**src/rtl/axi_wr_burst_gen_if.sv**
```systemverilog
// axi_wr_burst_gen_if: command, write-data stream, AXI write channels and status of the burst generator
interface axi_wr_burst_gen_if #(parameter int AW = 32, parameter int DW = 64);
  logic          cmd_valid, cmd_ready;
  logic [AW-1:0] cmd_addr;
  logic [7:0]    cmd_len;
  logic [2:0]    cmd_size;
  logic [1:0]    cmd_burst;
  logic            din_valid, din_ready;
  logic [DW-1:0]   din_data;
  logic [DW/8-1:0] din_strb;
  logic [AW-1:0] awaddr;
  logic [7:0]    awlen;
  logic [2:0]    awsize;
  logic [1:0]    awburst;
  logic          awvalid, awready;
  logic [DW-1:0]   wdata;
  logic [DW/8-1:0] wstrb;
  logic            wvalid, wready, wlast;
  logic       bready, bvalid;
  logic [1:0] bresp;
  logic       busy, done, err;
  logic [1:0] last_resp;
  modport master (
    input  cmd_valid, cmd_addr, cmd_len, cmd_size, cmd_burst, din_valid, din_data, din_strb,
           awready, wready, bvalid, bresp,
    output cmd_ready, din_ready, awaddr, awlen, awsize, awburst, awvalid,
           wdata, wstrb, wvalid, wlast, bready, busy, done, err, last_resp
  );
  modport slave (
    output cmd_valid, cmd_addr, cmd_len, cmd_size, cmd_burst, din_valid, din_data, din_strb,
           awready, wready, bvalid, bresp,
    input  cmd_ready, din_ready, awaddr, awlen, awsize, awburst, awvalid,
           wdata, wstrb, wvalid, wlast, bready, busy, done, err, last_resp
  );
endinterface

```
**src/rtl/axi_wr_burst_gen.sv**
```systemverilog
// axi_wr_burst_gen: issues one AXI write burst per command, feeding W beats from a small data FIFO
module axi_wr_burst_gen #(
  parameter int AW = 32,
  parameter int DW = 64,
  parameter int FD = 4
) (
  input logic clk,
  input logic rst,
  axi_wr_burst_gen_if.master bus
);
  localparam int PW = $clog2(FD);
  typedef enum logic [1:0] {IDLE, ADDR, DATA, RESP} state_t;
  state_t          state_q, state_d;
  logic [AW-1:0]   addr_q, addr_d;
  logic [7:0]      len_q, len_d, beat_q, beat_d;
  logic [2:0]      size_q, size_d;
  logic [1:0]      burst_q, burst_d, resp_q, resp_d;
  logic [DW-1:0]   dmem [FD];
  logic [DW/8-1:0] smem [FD];
  logic [PW-1:0]   wp_q, rp_q;
  logic [PW:0]     cnt_q;
  logic            full, empty, push, pop, wvalid, wlast;
  assign full   = cnt_q == (PW+1)'(FD);
  assign empty  = cnt_q == '0;
  assign push   = bus.din_valid && !full;
  assign wvalid = state_q == DATA && !empty;
  assign wlast  = wvalid && beat_q == len_q;
  assign pop    = wvalid && bus.wready;
  always_ff @(posedge clk or posedge rst) begin
    if (rst) begin
      wp_q  <= '0;
      rp_q  <= '0;
      cnt_q <= '0;
    end else begin
      if (push) wp_q <= wp_q + PW'(1);
      if (pop) rp_q <= rp_q + PW'(1);
      cnt_q <= cnt_q + (PW+1)'(push) - (PW+1)'(pop);
    end
  end
  always_ff @(posedge clk) begin
    if (push) begin
      dmem[wp_q] <= bus.din_data;
      smem[wp_q] <= bus.din_strb;
    end
  end
  always_ff @(posedge clk or posedge rst) begin
    if (rst) begin
      state_q <= IDLE;
      addr_q  <= '0;
      len_q   <= '0;
      size_q  <= '0;
      burst_q <= '0;
      beat_q  <= '0;
      resp_q  <= '0;
    end else begin
      state_q <= state_d;
      addr_q  <= addr_d;
      len_q   <= len_d;
      size_q  <= size_d;
      burst_q <= burst_d;
      beat_q  <= beat_d;
      resp_q  <= resp_d;
    end
  end
  always_comb begin
    state_d = state_q;
    addr_d  = addr_q;
    len_d   = len_q;
    size_d  = size_q;
    burst_d = burst_q;
    beat_d  = beat_q;
    resp_d  = resp_q;
    case (state_q)
      IDLE: if (bus.cmd_valid) begin
        addr_d  = bus.cmd_addr;
        len_d   = bus.cmd_len;
        size_d  = bus.cmd_size;
        burst_d = bus.cmd_burst;
        beat_d  = '0;
        state_d = ADDR;
      end
      ADDR: state_d = bus.awready ? DATA : ADDR;
      // the counter holds on the last beat so len=255 never wraps past len
      DATA: if (pop) begin
        beat_d  = wlast ? beat_q : beat_q + 8'd1;
        state_d = wlast ? RESP : DATA;
      end
      RESP: if (bus.bvalid) begin
        resp_d  = bus.bresp;
        state_d = IDLE;
      end
    endcase
  end
  assign bus.cmd_ready = state_q == IDLE;
  assign bus.din_ready = !full;
  assign bus.awvalid   = state_q == ADDR;
  assign bus.awaddr    = addr_q;
  assign bus.awlen     = len_q;
  assign bus.awsize    = size_q;
  assign bus.awburst   = burst_q;
  assign bus.wvalid    = wvalid;
  assign bus.wlast     = wlast;
  assign bus.wdata     = dmem[rp_q];
  assign bus.wstrb     = smem[rp_q];
  assign bus.bready    = state_q == RESP;
  assign bus.done      = state_q == RESP && bus.bvalid;
  assign bus.err       = bus.done && bus.bresp != 2'b00;
  assign bus.busy      = state_q != IDLE;
  assign bus.last_resp = resp_q;
endmodule

```
**src/flat_wrapper.sv**
```systemverilog
// flat-port wrapper written by rule: the top's interface ports become plain ports
module axi_wr_burst_gen_flat 
#(
  parameter int AW = 32,
  parameter int DW = 64,
  parameter int FD = 4
)
  (clk, rst, bus_cmd_valid, bus_cmd_addr, bus_cmd_len, bus_cmd_size, bus_cmd_burst, bus_din_valid, bus_din_data, bus_din_strb, bus_awready, bus_wready, bus_bvalid, bus_bresp, bus_cmd_ready, bus_din_ready, bus_awaddr, bus_awlen, bus_awsize, bus_awburst, bus_awvalid, bus_wdata, bus_wstrb, bus_wvalid, bus_wlast, bus_bready, bus_busy, bus_done, bus_err, bus_last_resp);
  axi_wr_burst_gen_if #(.AW(AW), .DW(DW)) bus_i ();
  input logic clk;
  input logic rst;
  input wire logic [$bits(bus_i.cmd_valid)-1:0] bus_cmd_valid;
  input wire logic [$bits(bus_i.cmd_addr)-1:0] bus_cmd_addr;
  input wire logic [$bits(bus_i.cmd_len)-1:0] bus_cmd_len;
  input wire logic [$bits(bus_i.cmd_size)-1:0] bus_cmd_size;
  input wire logic [$bits(bus_i.cmd_burst)-1:0] bus_cmd_burst;
  input wire logic [$bits(bus_i.din_valid)-1:0] bus_din_valid;
  input wire logic [$bits(bus_i.din_data)-1:0] bus_din_data;
  input wire logic [$bits(bus_i.din_strb)-1:0] bus_din_strb;
  input wire logic [$bits(bus_i.awready)-1:0] bus_awready;
  input wire logic [$bits(bus_i.wready)-1:0] bus_wready;
  input wire logic [$bits(bus_i.bvalid)-1:0] bus_bvalid;
  input wire logic [$bits(bus_i.bresp)-1:0] bus_bresp;
  output wire logic [$bits(bus_i.cmd_ready)-1:0] bus_cmd_ready;
  output wire logic [$bits(bus_i.din_ready)-1:0] bus_din_ready;
  output wire logic [$bits(bus_i.awaddr)-1:0] bus_awaddr;
  output wire logic [$bits(bus_i.awlen)-1:0] bus_awlen;
  output wire logic [$bits(bus_i.awsize)-1:0] bus_awsize;
  output wire logic [$bits(bus_i.awburst)-1:0] bus_awburst;
  output wire logic [$bits(bus_i.awvalid)-1:0] bus_awvalid;
  output wire logic [$bits(bus_i.wdata)-1:0] bus_wdata;
  output wire logic [$bits(bus_i.wstrb)-1:0] bus_wstrb;
  output wire logic [$bits(bus_i.wvalid)-1:0] bus_wvalid;
  output wire logic [$bits(bus_i.wlast)-1:0] bus_wlast;
  output wire logic [$bits(bus_i.bready)-1:0] bus_bready;
  output wire logic [$bits(bus_i.busy)-1:0] bus_busy;
  output wire logic [$bits(bus_i.done)-1:0] bus_done;
  output wire logic [$bits(bus_i.err)-1:0] bus_err;
  output wire logic [$bits(bus_i.last_resp)-1:0] bus_last_resp;
  assign bus_i.cmd_valid = bus_cmd_valid;
  assign bus_i.cmd_addr = bus_cmd_addr;
  assign bus_i.cmd_len = bus_cmd_len;
  assign bus_i.cmd_size = bus_cmd_size;
  assign bus_i.cmd_burst = bus_cmd_burst;
  assign bus_i.din_valid = bus_din_valid;
  assign bus_i.din_data = bus_din_data;
  assign bus_i.din_strb = bus_din_strb;
  assign bus_i.awready = bus_awready;
  assign bus_i.wready = bus_wready;
  assign bus_i.bvalid = bus_bvalid;
  assign bus_i.bresp = bus_bresp;
  assign bus_cmd_ready = bus_i.cmd_ready;
  assign bus_din_ready = bus_i.din_ready;
  assign bus_awaddr = bus_i.awaddr;
  assign bus_awlen = bus_i.awlen;
  assign bus_awsize = bus_i.awsize;
  assign bus_awburst = bus_i.awburst;
  assign bus_awvalid = bus_i.awvalid;
  assign bus_wdata = bus_i.wdata;
  assign bus_wstrb = bus_i.wstrb;
  assign bus_wvalid = bus_i.wvalid;
  assign bus_wlast = bus_i.wlast;
  assign bus_bready = bus_i.bready;
  assign bus_busy = bus_i.busy;
  assign bus_done = bus_i.done;
  assign bus_err = bus_i.err;
  assign bus_last_resp = bus_i.last_resp;
  axi_wr_burst_gen #(.AW(AW), .DW(DW), .FD(FD)) u_core (.clk(clk), .rst(rst), .bus(bus_i));
endmodule
```
**config.mk**
```make
export PLATFORM = ihp-sg13g2
export DESIGN_NAME = axi_wr_burst_gen_flat
export DESIGN_NICKNAME = d
export VERILOG_FILES = /design/src/rtl/axi_wr_burst_gen_if.sv /design/src/rtl/axi_wr_burst_gen.sv /design/src/flat_wrapper.sv
export SDC_FILE = /design/constraint.sdc
export NUM_CORES = 1
export LEC_CHECK = 0
export BUFFER_PORTS_ARGS = -buffer_cell sg13g2_buf_2
export CELL_PAD_IN_SITES_DETAIL_PLACEMENT = 1
export CELL_PAD_IN_SITES_GLOBAL_PLACEMENT = 1
export CORE_MARGIN = 25
export CORE_UTILIZATION = 53
export CTS_BUF_LIST = sg13g2_buf_4 sg13g2_buf_8 sg13g2_buf_16
export DETAILED_ROUTE_END_ITERATION = 8
export PLACE_DENSITY = 0.88
export SYNTH_ARGS = -nofsm -noshare
export SYNTH_HDL_FRONTEND = slang
export SYNTH_SLANG_ARGS = --single-unit
```
**constraint.sdc**
```tcl
create_clock -name clk -period 4.21 [get_ports clk]
set_input_delay 0.421 -clock clk [delete_from_list [all_inputs] [get_ports clk]]
set_output_delay 0.421 -clock clk [all_outputs]
set_load 0.02 [all_outputs]
```
==> results of run 1 <==
## worst max-delay path by stage
stage / start / to / slack [ns] / cells past startpoint
after floorplan: rst / u_core.beat_q[0] / 2.46 / 1
after global placement: bus_din_valid / u_core.dmem[0][34] / 2.08 / 9
after detailed placement: bus_din_valid / u_core.dmem[2][62] / 2.04 / 8
after CTS: u_core.rp_q[0] / bus_wdata[11] / 1.82 / 5
after global routing: u_core.rp_q[0] / bus_wdata[15] / 1.73 / 5
final: u_core.rp_q[0] / bus_wdata[17] / 1.87 / 5
## cell usage in the layout (no fill, tap or decap)
cell type	instances
dfrbpq_1	352
mux2_1	336
tiehi	288
buf_2	254
buf_1	85
mux4_1	72
buf_16	48
nand2_1	17
xnor2_1	12
inv_1	10
o21ai_1	10
nand3_1	9
nor2_1	9
buf_8	9
nor3_1	7
a22oi_1	6
nand4_1	4
or4_2	4
xor2_1	3
or2_1	3
and2_1	3
nor4_1	2
nand3b_1	2
nand2_2	1
or3_1	1
nor2b_2	1
a21oi_2	1
nor2b_1	1
a21oi_1	1
nand2b_1	1
and4_1	1
nor4_2	1
nor2_2	1
## critical path, stage by stage, from the launching register on
cell and delay, ns:
dfrbpq_1 0.30, buf_2 0.24, buf_1 0.24, buf_1 0.35
mux4_1 0.35, buf_2 0.12
## power groups by stage
stage | Clock [mW] | Combinational (mW) | Sequential (mW)
finish | 2.75 | 4.51 | 7.51
global route | 2.89 | 4.85 | 7.65
CTS | 2.78 | 4.59 | 7.53
detailed placement | 0 | 4.53 | 7.53
global placement | 0 | 4.43 | 7.46
floorplan | 0 | 3.15 | 7.37
## logic make-up after synthesis
kind of cell	after synthesis	share of synthesized area
buf+inv	76	0.0251
compound gates	18	0.00645
xor+xnor	15	0.00782
other cells	1	0.000261
flops	352	0.620
mux	408	0.318
simple gates	68	0.0232
## layout make-up
class / count / area share
Tie cell: 288 / 0.0604
Clock buffer: 57 / 0.0691
Inverter: 10 / 0.00157
Multi-Input combinational cell: 509 / 0.286
Timing Repair Buffer: 339 / 0.0845
Sequential cell: 352 / 0.499
## layer usage
| metal | vias to the layer above | part of all wire | track usage |
|---|---|---|---|
| Metal5 | - | 0 | 0 |
| Metal4 | 0 | 0.0049 | 0 |
| Metal2 | 4329 | 0.57 | 0.234 |
| Metal3 | 67 | 0.42 | 0.141 |
| Metal1 | 4777 | - | - |
## registers in the layout (all words and copies together), names as in the netlist
name                  cells
u_core.beat_q             8
u_core.bus.awaddr        32
u_core.bus.awburst        2
u_core.bus.awlen          8
u_core.bus.awsize         3
u_core.bus.last_resp      2
u_core.cnt_q              3
u_core.dmem             256
u_core.rp_q               2
u_core.smem              32
u_core.state_q            2
u_core.wp_q               2
==> impl_metrics.ini, run 1 <==
[run_status]
status = completed

[worst_setup_path]
reg2reg_from = u_core.cnt_q[1]
r2r_end = u_core.smem[1][7]
worstPathRequired_ns = 3.79
rr_worst_depth = 9
worstPathMaxFanout = 7
path_class = reg -> out
crit_path_end_kind = output pin
r2r_setup_slack_ns = 2.22
start_kind = flip-flop
crit_arrival_ns = 1.92

[timing]
rsz0062_at_grt = no
finalHoldViolations = 0
hold-worst-slack_ns = 0.300
drv_fanout = 0
slew_violations = 0
fin_crit_sh = 0.557
setup_ws_ns = 1.87
fin_skew_ns = 0.0104
max_slew.worst_pin.slew_ns = 0.455
slew_headroom = 0.819
fmax_ghz = 0.427
fin_tns_setup_ns = 0
fin_crit_ns = 2.34
setup_viol = 0

[clocking]
postCtsSetupBuffers = 0
root_buffer = buf_8
cts_inserted_buffers = 53
clk_pin_slew_ns = 0.03
cts_tree = built
cts.path.max_buffers = 3
hold_buffers = 0
ctsResizeCount = 0
cts.sinks = 352
cts_max_level = 3
clk_latency_ns = 0.31

[placement]
placed_area_um2 = 32200
dp_slack_ns = 2.04
io_buffers = 253
place.gp.congestion = 0.563
place_hpwl_um = 42400
dp_cells = 1498

[power]
vdd_drop_max_mv = 13.6
p_seq_frac = 0.508
combPwrFrac = 0.305
powerDensity_nw_per_um2 = 427
switchingPower_mw = 3.62
switching_share = 0.245
p_leak_nw = 1210
p_int_mw = 11.2
total_power_mw = 14.8
clkPwrFrac = 0.186

[min_path]
hp-start = bus_cmd_addr[30]
hold_class = in -> reg
worstHoldPathCells = 2
worstHoldEndpoint = u_core.bus.awaddr[30]

[route]
ant_nets = 0
wl_metal4_um = 268
drt_iter0_markers = 343
num_vias = 9173
wl_per_cell_um = 35.5
first_pass_iters = 4
finalWirelength_um = 55300
wl_metal3_um = 23500
wl_metal2_um = 31500
vias_per_cell = 5.90
post-route-drc-count = 0

[die]
nWellTaps = 0
die_area_um2 = 77900
ios = 254
fp.dieH_um = 279
initial_core_util = 0.537
rows = 60
core_um2 = 51800
fp.dieW_um = 279

[synth]
synth.avg_cell_area_um2 = 29.7
synthTopCellsByArea = dfrbpq_1 62%, mux2_1 22%, mux4_1 9.9%
syn_inst = 938
yosysTopAreaCellShare = 0.620
ys.flop_type = dfrbpq_1
ys_types = 33
yosysSeqAreaShare = 0.620
synth_seq_cells = 352
syn_area_um2 = 27800
yosys_warnings = 1
yosysTopAreaCell = dfrbpq_1
yosys-top-cells-count = 352 x dfrbpq_1, 336 x mux2_1, 72 x mux4_1
yosysMostFrequentCell = dfrbpq_1

[global_routing]
grt_max_degree = 9
overflow = 0
track_usage = 0.0913
grt_antenna_before_repair = 0
grt_pass1_wl_um = 81900
grt_pass1_vias = 10500

[finish]
stdcell_count = 1555
multi_input_area_um2 = 9880
seqCellArea_um2 = 17200
drive_gt1_frac = 0.206
antenna_cells = 0
nFillCells = 2714
fin_area_um2 = 34600
nets = 1679
syn2layout_area_growth_pct = 24.3
final_util = 0.667

[job]
maxCapViolations = 0
Note: power is estimated with default switching activity, not from simulation.
==> run 2, diff against run 1 <==
ABC_AREA = 1   (was default)
CORE_UTILIZATION = 46   (was 53)
PLACE_DENSITY = 0.82   (was 0.88)
clock period = 2.4 ns   (was 4.21 ns; I/O delays follow)
==> run 2 against run 1 <==
Critical path depth grew 2. Register-to-register slack lost 1.5 ns. Total power grew 67%. Count of clock-buffer cells in the layout is the same. Routed wire length grew 20%. Die area grew 16%. Non-clock buffer count is 102 higher. Critical endpoint is now bus_wdata[6]. Largest power group unchanged.
==> impl_metrics.ini, run 2 <==
[run_status]
status = completed

[die]
fp.dieW_um = 301
ios = 254
rows = 66
core_um2 = 62500
die_area_um2 = 90700
nWellTaps = 0
initial_core_util = 0.464
fp.dieH_um = 301

[finish]
largest_register_ffs = 256
syn2layout_area_growth_pct = 23.0
antenna_cells = 0
drive_gt1_frac = 0.145
regMostFlops = u_core.dmem
mostFrequentLayoutCells = 476 x nand2_1, 352 x dfrbpq_1, 294 x o21ai_1, 288 x tiehi, 261 x buf_2
nFillCells = 4197
nets = 2452
layout_commonest_cell = nand2_1
fin_area_um2 = 35700
final_util = 0.571

[synth]
yosysTopAreaCell = dfrbpq_1
syn_inst = 1663
synth_seq_cells = 352
ys.flop_type = dfrbpq_1
synth.avg_cell_area_um2 = 17.4
yosysSeqAreaShare = 0.595
yosysTopAreaCellShare = 0.595
yosysMostFrequentCell = nand2_1
yosys_warnings = 1
syn_area_um2 = 29000
synthTopCellsByArea = dfrbpq_1 59%, nand2_1 12%, o21ai_1 9.2%
yosys-top-cells-count = 476 x nand2_1, 352 x dfrbpq_1, 294 x o21ai_1
ys_types = 29

[job]
maxCapViolations = 0

[timing]
setup_ws_ns = 0.442
fin_skew_ns = 0.0133
fmax_ghz = 0.511
slew_violations = 0
fin_crit_ns = 1.96
drv_fanout = 0
slew_headroom = 0.841
fin_crit_sh = 0.816
max_slew.worst_pin.slew_ns = 0.400
fin_tns_setup_ns = 0
rsz0062_at_grt = no
setup_viol = 0
finalHoldViolations = 0

[placement]
placed_area_um2 = 33300
dp_slack_ns = 0.677
place_hpwl_um = 51500
place.gp.congestion = 0.617
io_buffers = 253

[route]
drt_iter0_markers = 730
num_vias = 13200
wl_metal3_um = 28800
finalWirelength_um = 66100
wl_metal2_um = 35800
post-route-drc-count = 0
wl_metal4_um = 1420
first_pass_iters = 5
vias_per_cell = 5.66
wl_per_cell_um = 28.4
ant_nets = 0

[global_routing]
overflow = 0
grt_antenna_before_repair = 0
grt_pass1_wl_um = 101000
grt_pass1_vias = 14200
grt_max_degree = 9
track_usage = 0.0941

[clocking]
cts_max_level = 3
cts_tree = built
root_buffer = buf_8
hold_buffers = 0
postCtsSetupBuffers = 0
cts_inserted_buffers = 53
clk_latency_ns = 0.33
cts.path.max_buffers = 3
clk_pin_slew_ns = 0.03
ctsResizeCount = 0
cts.sinks = 352

[worst_setup_path]
start_kind = flip-flop
crit_path_end_kind = output pin
path_class = reg -> out
crit_arrival_ns = 1.72
worstPathRequired_ns = 2.16
worstPathMaxFanout = 8

[min_path]
hold_class = in -> reg

[power]
powerDensity_nw_per_um2 = 692
vdd_drop_max_mv = 21.7
p_leak_nw = 1650
total_power_mw = 24.7
run 2: path summary, 6_finish.rpt:
path                                         start                     to  slack, ns  cells after the start
worst min register to register  u_core.dmem[0][32]     u_core.dmem[0][32]       0.29                      2
worst max register to register     u_core.cnt_q[1]     u_core.dmem[2][17]       0.69                      9
max in group asynchronous                      rst         u_core.rp_q[1]       1.55                      4
min in group asynchronous                      rst   u_core.bus.awaddr[3]       0.28                      2
worst max-delay path                u_core.rp_q[0]           bus_wdata[6]       0.44                      7
worst min-delay path              bus_cmd_burst[1]  u_core.bus.awburst[1]       0.11                      2
run 2: where the power goes:
part / total, mW / switching (mW) / internal (mW)
clock: 4.87 / 1.70 / 3.16
combinational: 7.18 / 4.56 / 2.62
sequential: 12.6 / 0.998 / 11.6
total: 24.7 / 7.27 / 17.4
run 2: layout make-up:
type	count	area, µm²	share of cell area
tie	288	2090	0.0586
timing repair buffer	441	3700	0.104
multi-input combinational	1093	9700	0.272
sequential	352	17200	0.483
inverter	97	557	0.0156
clock buffer	57	2390	0.0670
run 2: logic make-up after synthesis:
logic type,count (synthesis),synth area share
AOI/OAI and AO/OA,518,0.167
and+or+nand+nor,514,0.131
DFF,352,0.595
buffers and inverters,217,0.0708
muxes,45,0.0282
xor gates and xnor gates,16,0.00801
other,1,0.000250
run 2: metrics by stage:
stage               std cells  hold slack (ns)
detailed placement       2271            0.281
floorplan                1950            0.268
CTS                      2328           0.0739
global placement         2271            0.277
finish                   2328            0.107
global route             2328           0.0530
run 2: critical path, stage by stage, from the launching register on:
cell and delay, ns:
dfrbpq_1 0.25, inv_1 0.18, buf_1 0.20, buf_1 0.20, buf_1 0.20, nand2_1 0.10, a22oi_1 0.12, buf_2 0.13
run 2: per-layer routing:
metal   GRT usage  up-vias  share of wire
Metal1          -     6876              -
Metal2      0.237     6116           0.54
Metal3      0.146      178           0.44
Metal4    0.00266        2          0.021
Metal5          0        -       0.000061
==> run 3, diff against run 2 <==
CORE_UTILIZATION = 41   (was 46)
PLACE_DENSITY = 0.77   (was 0.82)
clock period = 1.6 ns   (was 2.4 ns; I/O delays follow)
==> run 3 against run 2 <==
First-iteration DRC count fell by 9.5%. Critical path depth fell by 1. Total power rose by 53%. Combinational power rose by 57%. Non-clock buffer count rose by 64. Sequential share of layout area fell by 1.6 points. Count of clock-buffer cells in the layout did not move. Clock power rose by 51%.
==> impl_metrics.ini, run 3 (synthesis gave the netlist of run 2 again) <==
[run_status]
status = completed

[die]
fp.dieH_um = 316
nWellTaps = 0
rows = 69
die_area_um2 = 99800
initial_core_util = 0.419
core_um2 = 69200
fp.dieW_um = 316
ios = 254

[global_routing]
grt_pass1_vias = 14300
track_usage = 0.0869
grt_max_degree = 9
grt_pass1_wl_um = 102000
grt_antenna_before_repair = 0
overflow = 0

[worst_setup_path]
worstPathRequired_ns = 1.44
worstPathCellList = buf_4 > buf_4 > buf_2 > a21oi_1 > a22oi_1 > buf_2
worstPathMaxFanout = 8
cp_top_family = buffers and inverters
crit_arrival_ns = 1.32
crit_buf_inv = 4
start_kind = flip-flop
critPathMaxStageDelay_ns = 0.23
path_class = reg -> out
crit_path_end_kind = output pin
slowest_stage = dfrbpq_2

[min_path]
hold_class = in -> reg

[route]
post-route-drc-count = 0
wl_metal2_um = 37700
num_vias = 13300
first_pass_iters = 5
wl_metal4_um = 677
finalWirelength_um = 68000
ant_nets = 0
wl_per_cell_um = 28.4
wl_metal3_um = 29600
vias_per_cell = 5.56
drt_iter0_markers = 661

[timing]
fin_skew_ns = 0.0105
max_slew.worst_pin.slew_ns = 0.368
drv_fanout = 0
rsz0062_at_grt = yes
slew_violations = 0
fmax_ghz = 0.675
finalHoldViolations = 0
setup_ws_ns = 0.118
slew_headroom = 0.853
setup_viol = 0
fin_crit_sh = 0.926
fin_crit_ns = 1.48

[power]
p_leak_nw = 2020
vdd_drop_max_mv = 26.4
powerDensity_nw_per_um2 = 1020
total_power_mw = 37.7

[placement]
place.gp.congestion = 0.561
place_hpwl_um = 51500
io_buffers = 253
dp_slack_ns = 0.0905

[clocking]
cts.sinks = 352
cts.path.max_buffers = 3
postCtsSetupBuffers = 0
cts_max_level = 3
clk_latency_ns = 0.34
clk_pin_slew_ns = 0.03
cts_tree = built
root_buffer = buf_8
cts_inserted_buffers = 53

[finish]
mostFrequentLayoutCells = 475 x nand2_1, 350 x dfrbpq_1, 303 x buf_2, 294 x o21ai_1, 288 x tiehi
largest_register_ffs = 256
syn2layout_area_growth_pct = 27.2
drive_gt1_frac = 0.174
nets = 2516
regMostFlops = u_core.dmem
layout_commonest_cell = nand2_1
antenna_cells = 0

[job]
maxCapViolations = 0
## run 3: cell count changes in the layout (fill, tap and decap cells not counted), moves of 7 or more
cell and change:
buf_8 +7, buf_1 -51, dlygate4sd3_1 +41, buf_2 +42
buf_4 +25
## run 3: timing repair
action | 4_1_cts | 5_1_grt
hold buffers | 35 | 6
setup endpoints to repair | 63 | 113
pin swaps | 0 | 3
hold endpoints to repair | 35 | 6
gates resized for setup | 27 | 22
## run 3: layout make-up
class | instances | area [µm²]
clock buffers | 57 | 2390
multi-input cells | 1093 | 9710
inverters | 97 | 568
fillers | 4632 | 32300
repair buffers | 505 | 4910
tie cells | 288 | 2090
flip-flops and latches | 352 | 17200
## run 3: where the power goes
group	total [mW]	switching, mW	internal, mW
clock network	7.36	2.62	4.75
logic	11.3	6.93	4.41
registers	19.0	1.49	17.5
## run 3: path summary, 6_finish.rpt
| path | from | endpoint | slack (ns) | cells after the start |
|---|---|---|---|---|
| worst max-delay path | u_core.rp_q[0] | bus_wdata[46] | 0.12 | 6 |
| worst min-delay path | bus_cmd_size[1] | u_core.bus.awsize[1] | 0.04 | 2 |
| worst max register to register | u_core.cnt_q[1] | u_core.dmem[1][1] | 0.15 | 10 |
| worst min register to register | u_core.dmem[0][26] | u_core.dmem[0][26] | 0.29 | 2 |
| max in group asynchronous | rst | u_core.bus.awaddr[25] | 0.93 | 4 |
| min in group asynchronous | rst | u_core.bus.awaddr[13] | 0.22 | 2 |
## run 3: worst register-to-register path, stage by stage, from the launching register on
cell and delay, ns:
dfrbpq_1 0.21, inv_1 0.06, nand3_1 0.12, nand2_2 0.10, nor2b_2 0.06, nand2_1 0.06, buf_4 0.13, buf_1 0.19
buf_1 0.20, nand2_1 0.09, o21ai_1 0.08
## run 3: per-layer routing
| metal | part of all wire | GRT usage | up-vias |
|---|---|---|---|
| Metal5 | 0 | 0 | - |
| Metal4 | 0.010 | 0 | 0 |
| Metal3 | 0.44 | 0.136 | 121 |
| Metal2 | 0.55 | 0.221 | 6167 |
| Metal1 | - | - | 7002 |
## run 3: stage by stage
| stage | utilization | std cells | hold slack (ns) | instance area (µm²) | setup TNS (ns) |
|---|---|---|---|---|---|
| after global routing | 0.533 | 2392 | -0.00133 | 36900 | -0.00694 |
| after CTS | 0.530 | 2386 | 0.000501 | 36700 | -0.00996 |
| after global placement | 0.487 | 2294 | 0.277 | 33700 | 0 |
| after detailed placement | 0.487 | 2294 | 0.282 | 33700 | 0 |
| final | 0.533 | 2392 | 0.0368 | 36900 | 0 |
| after floorplan | - | 1950 | 0.268 | 31100 | 0 |
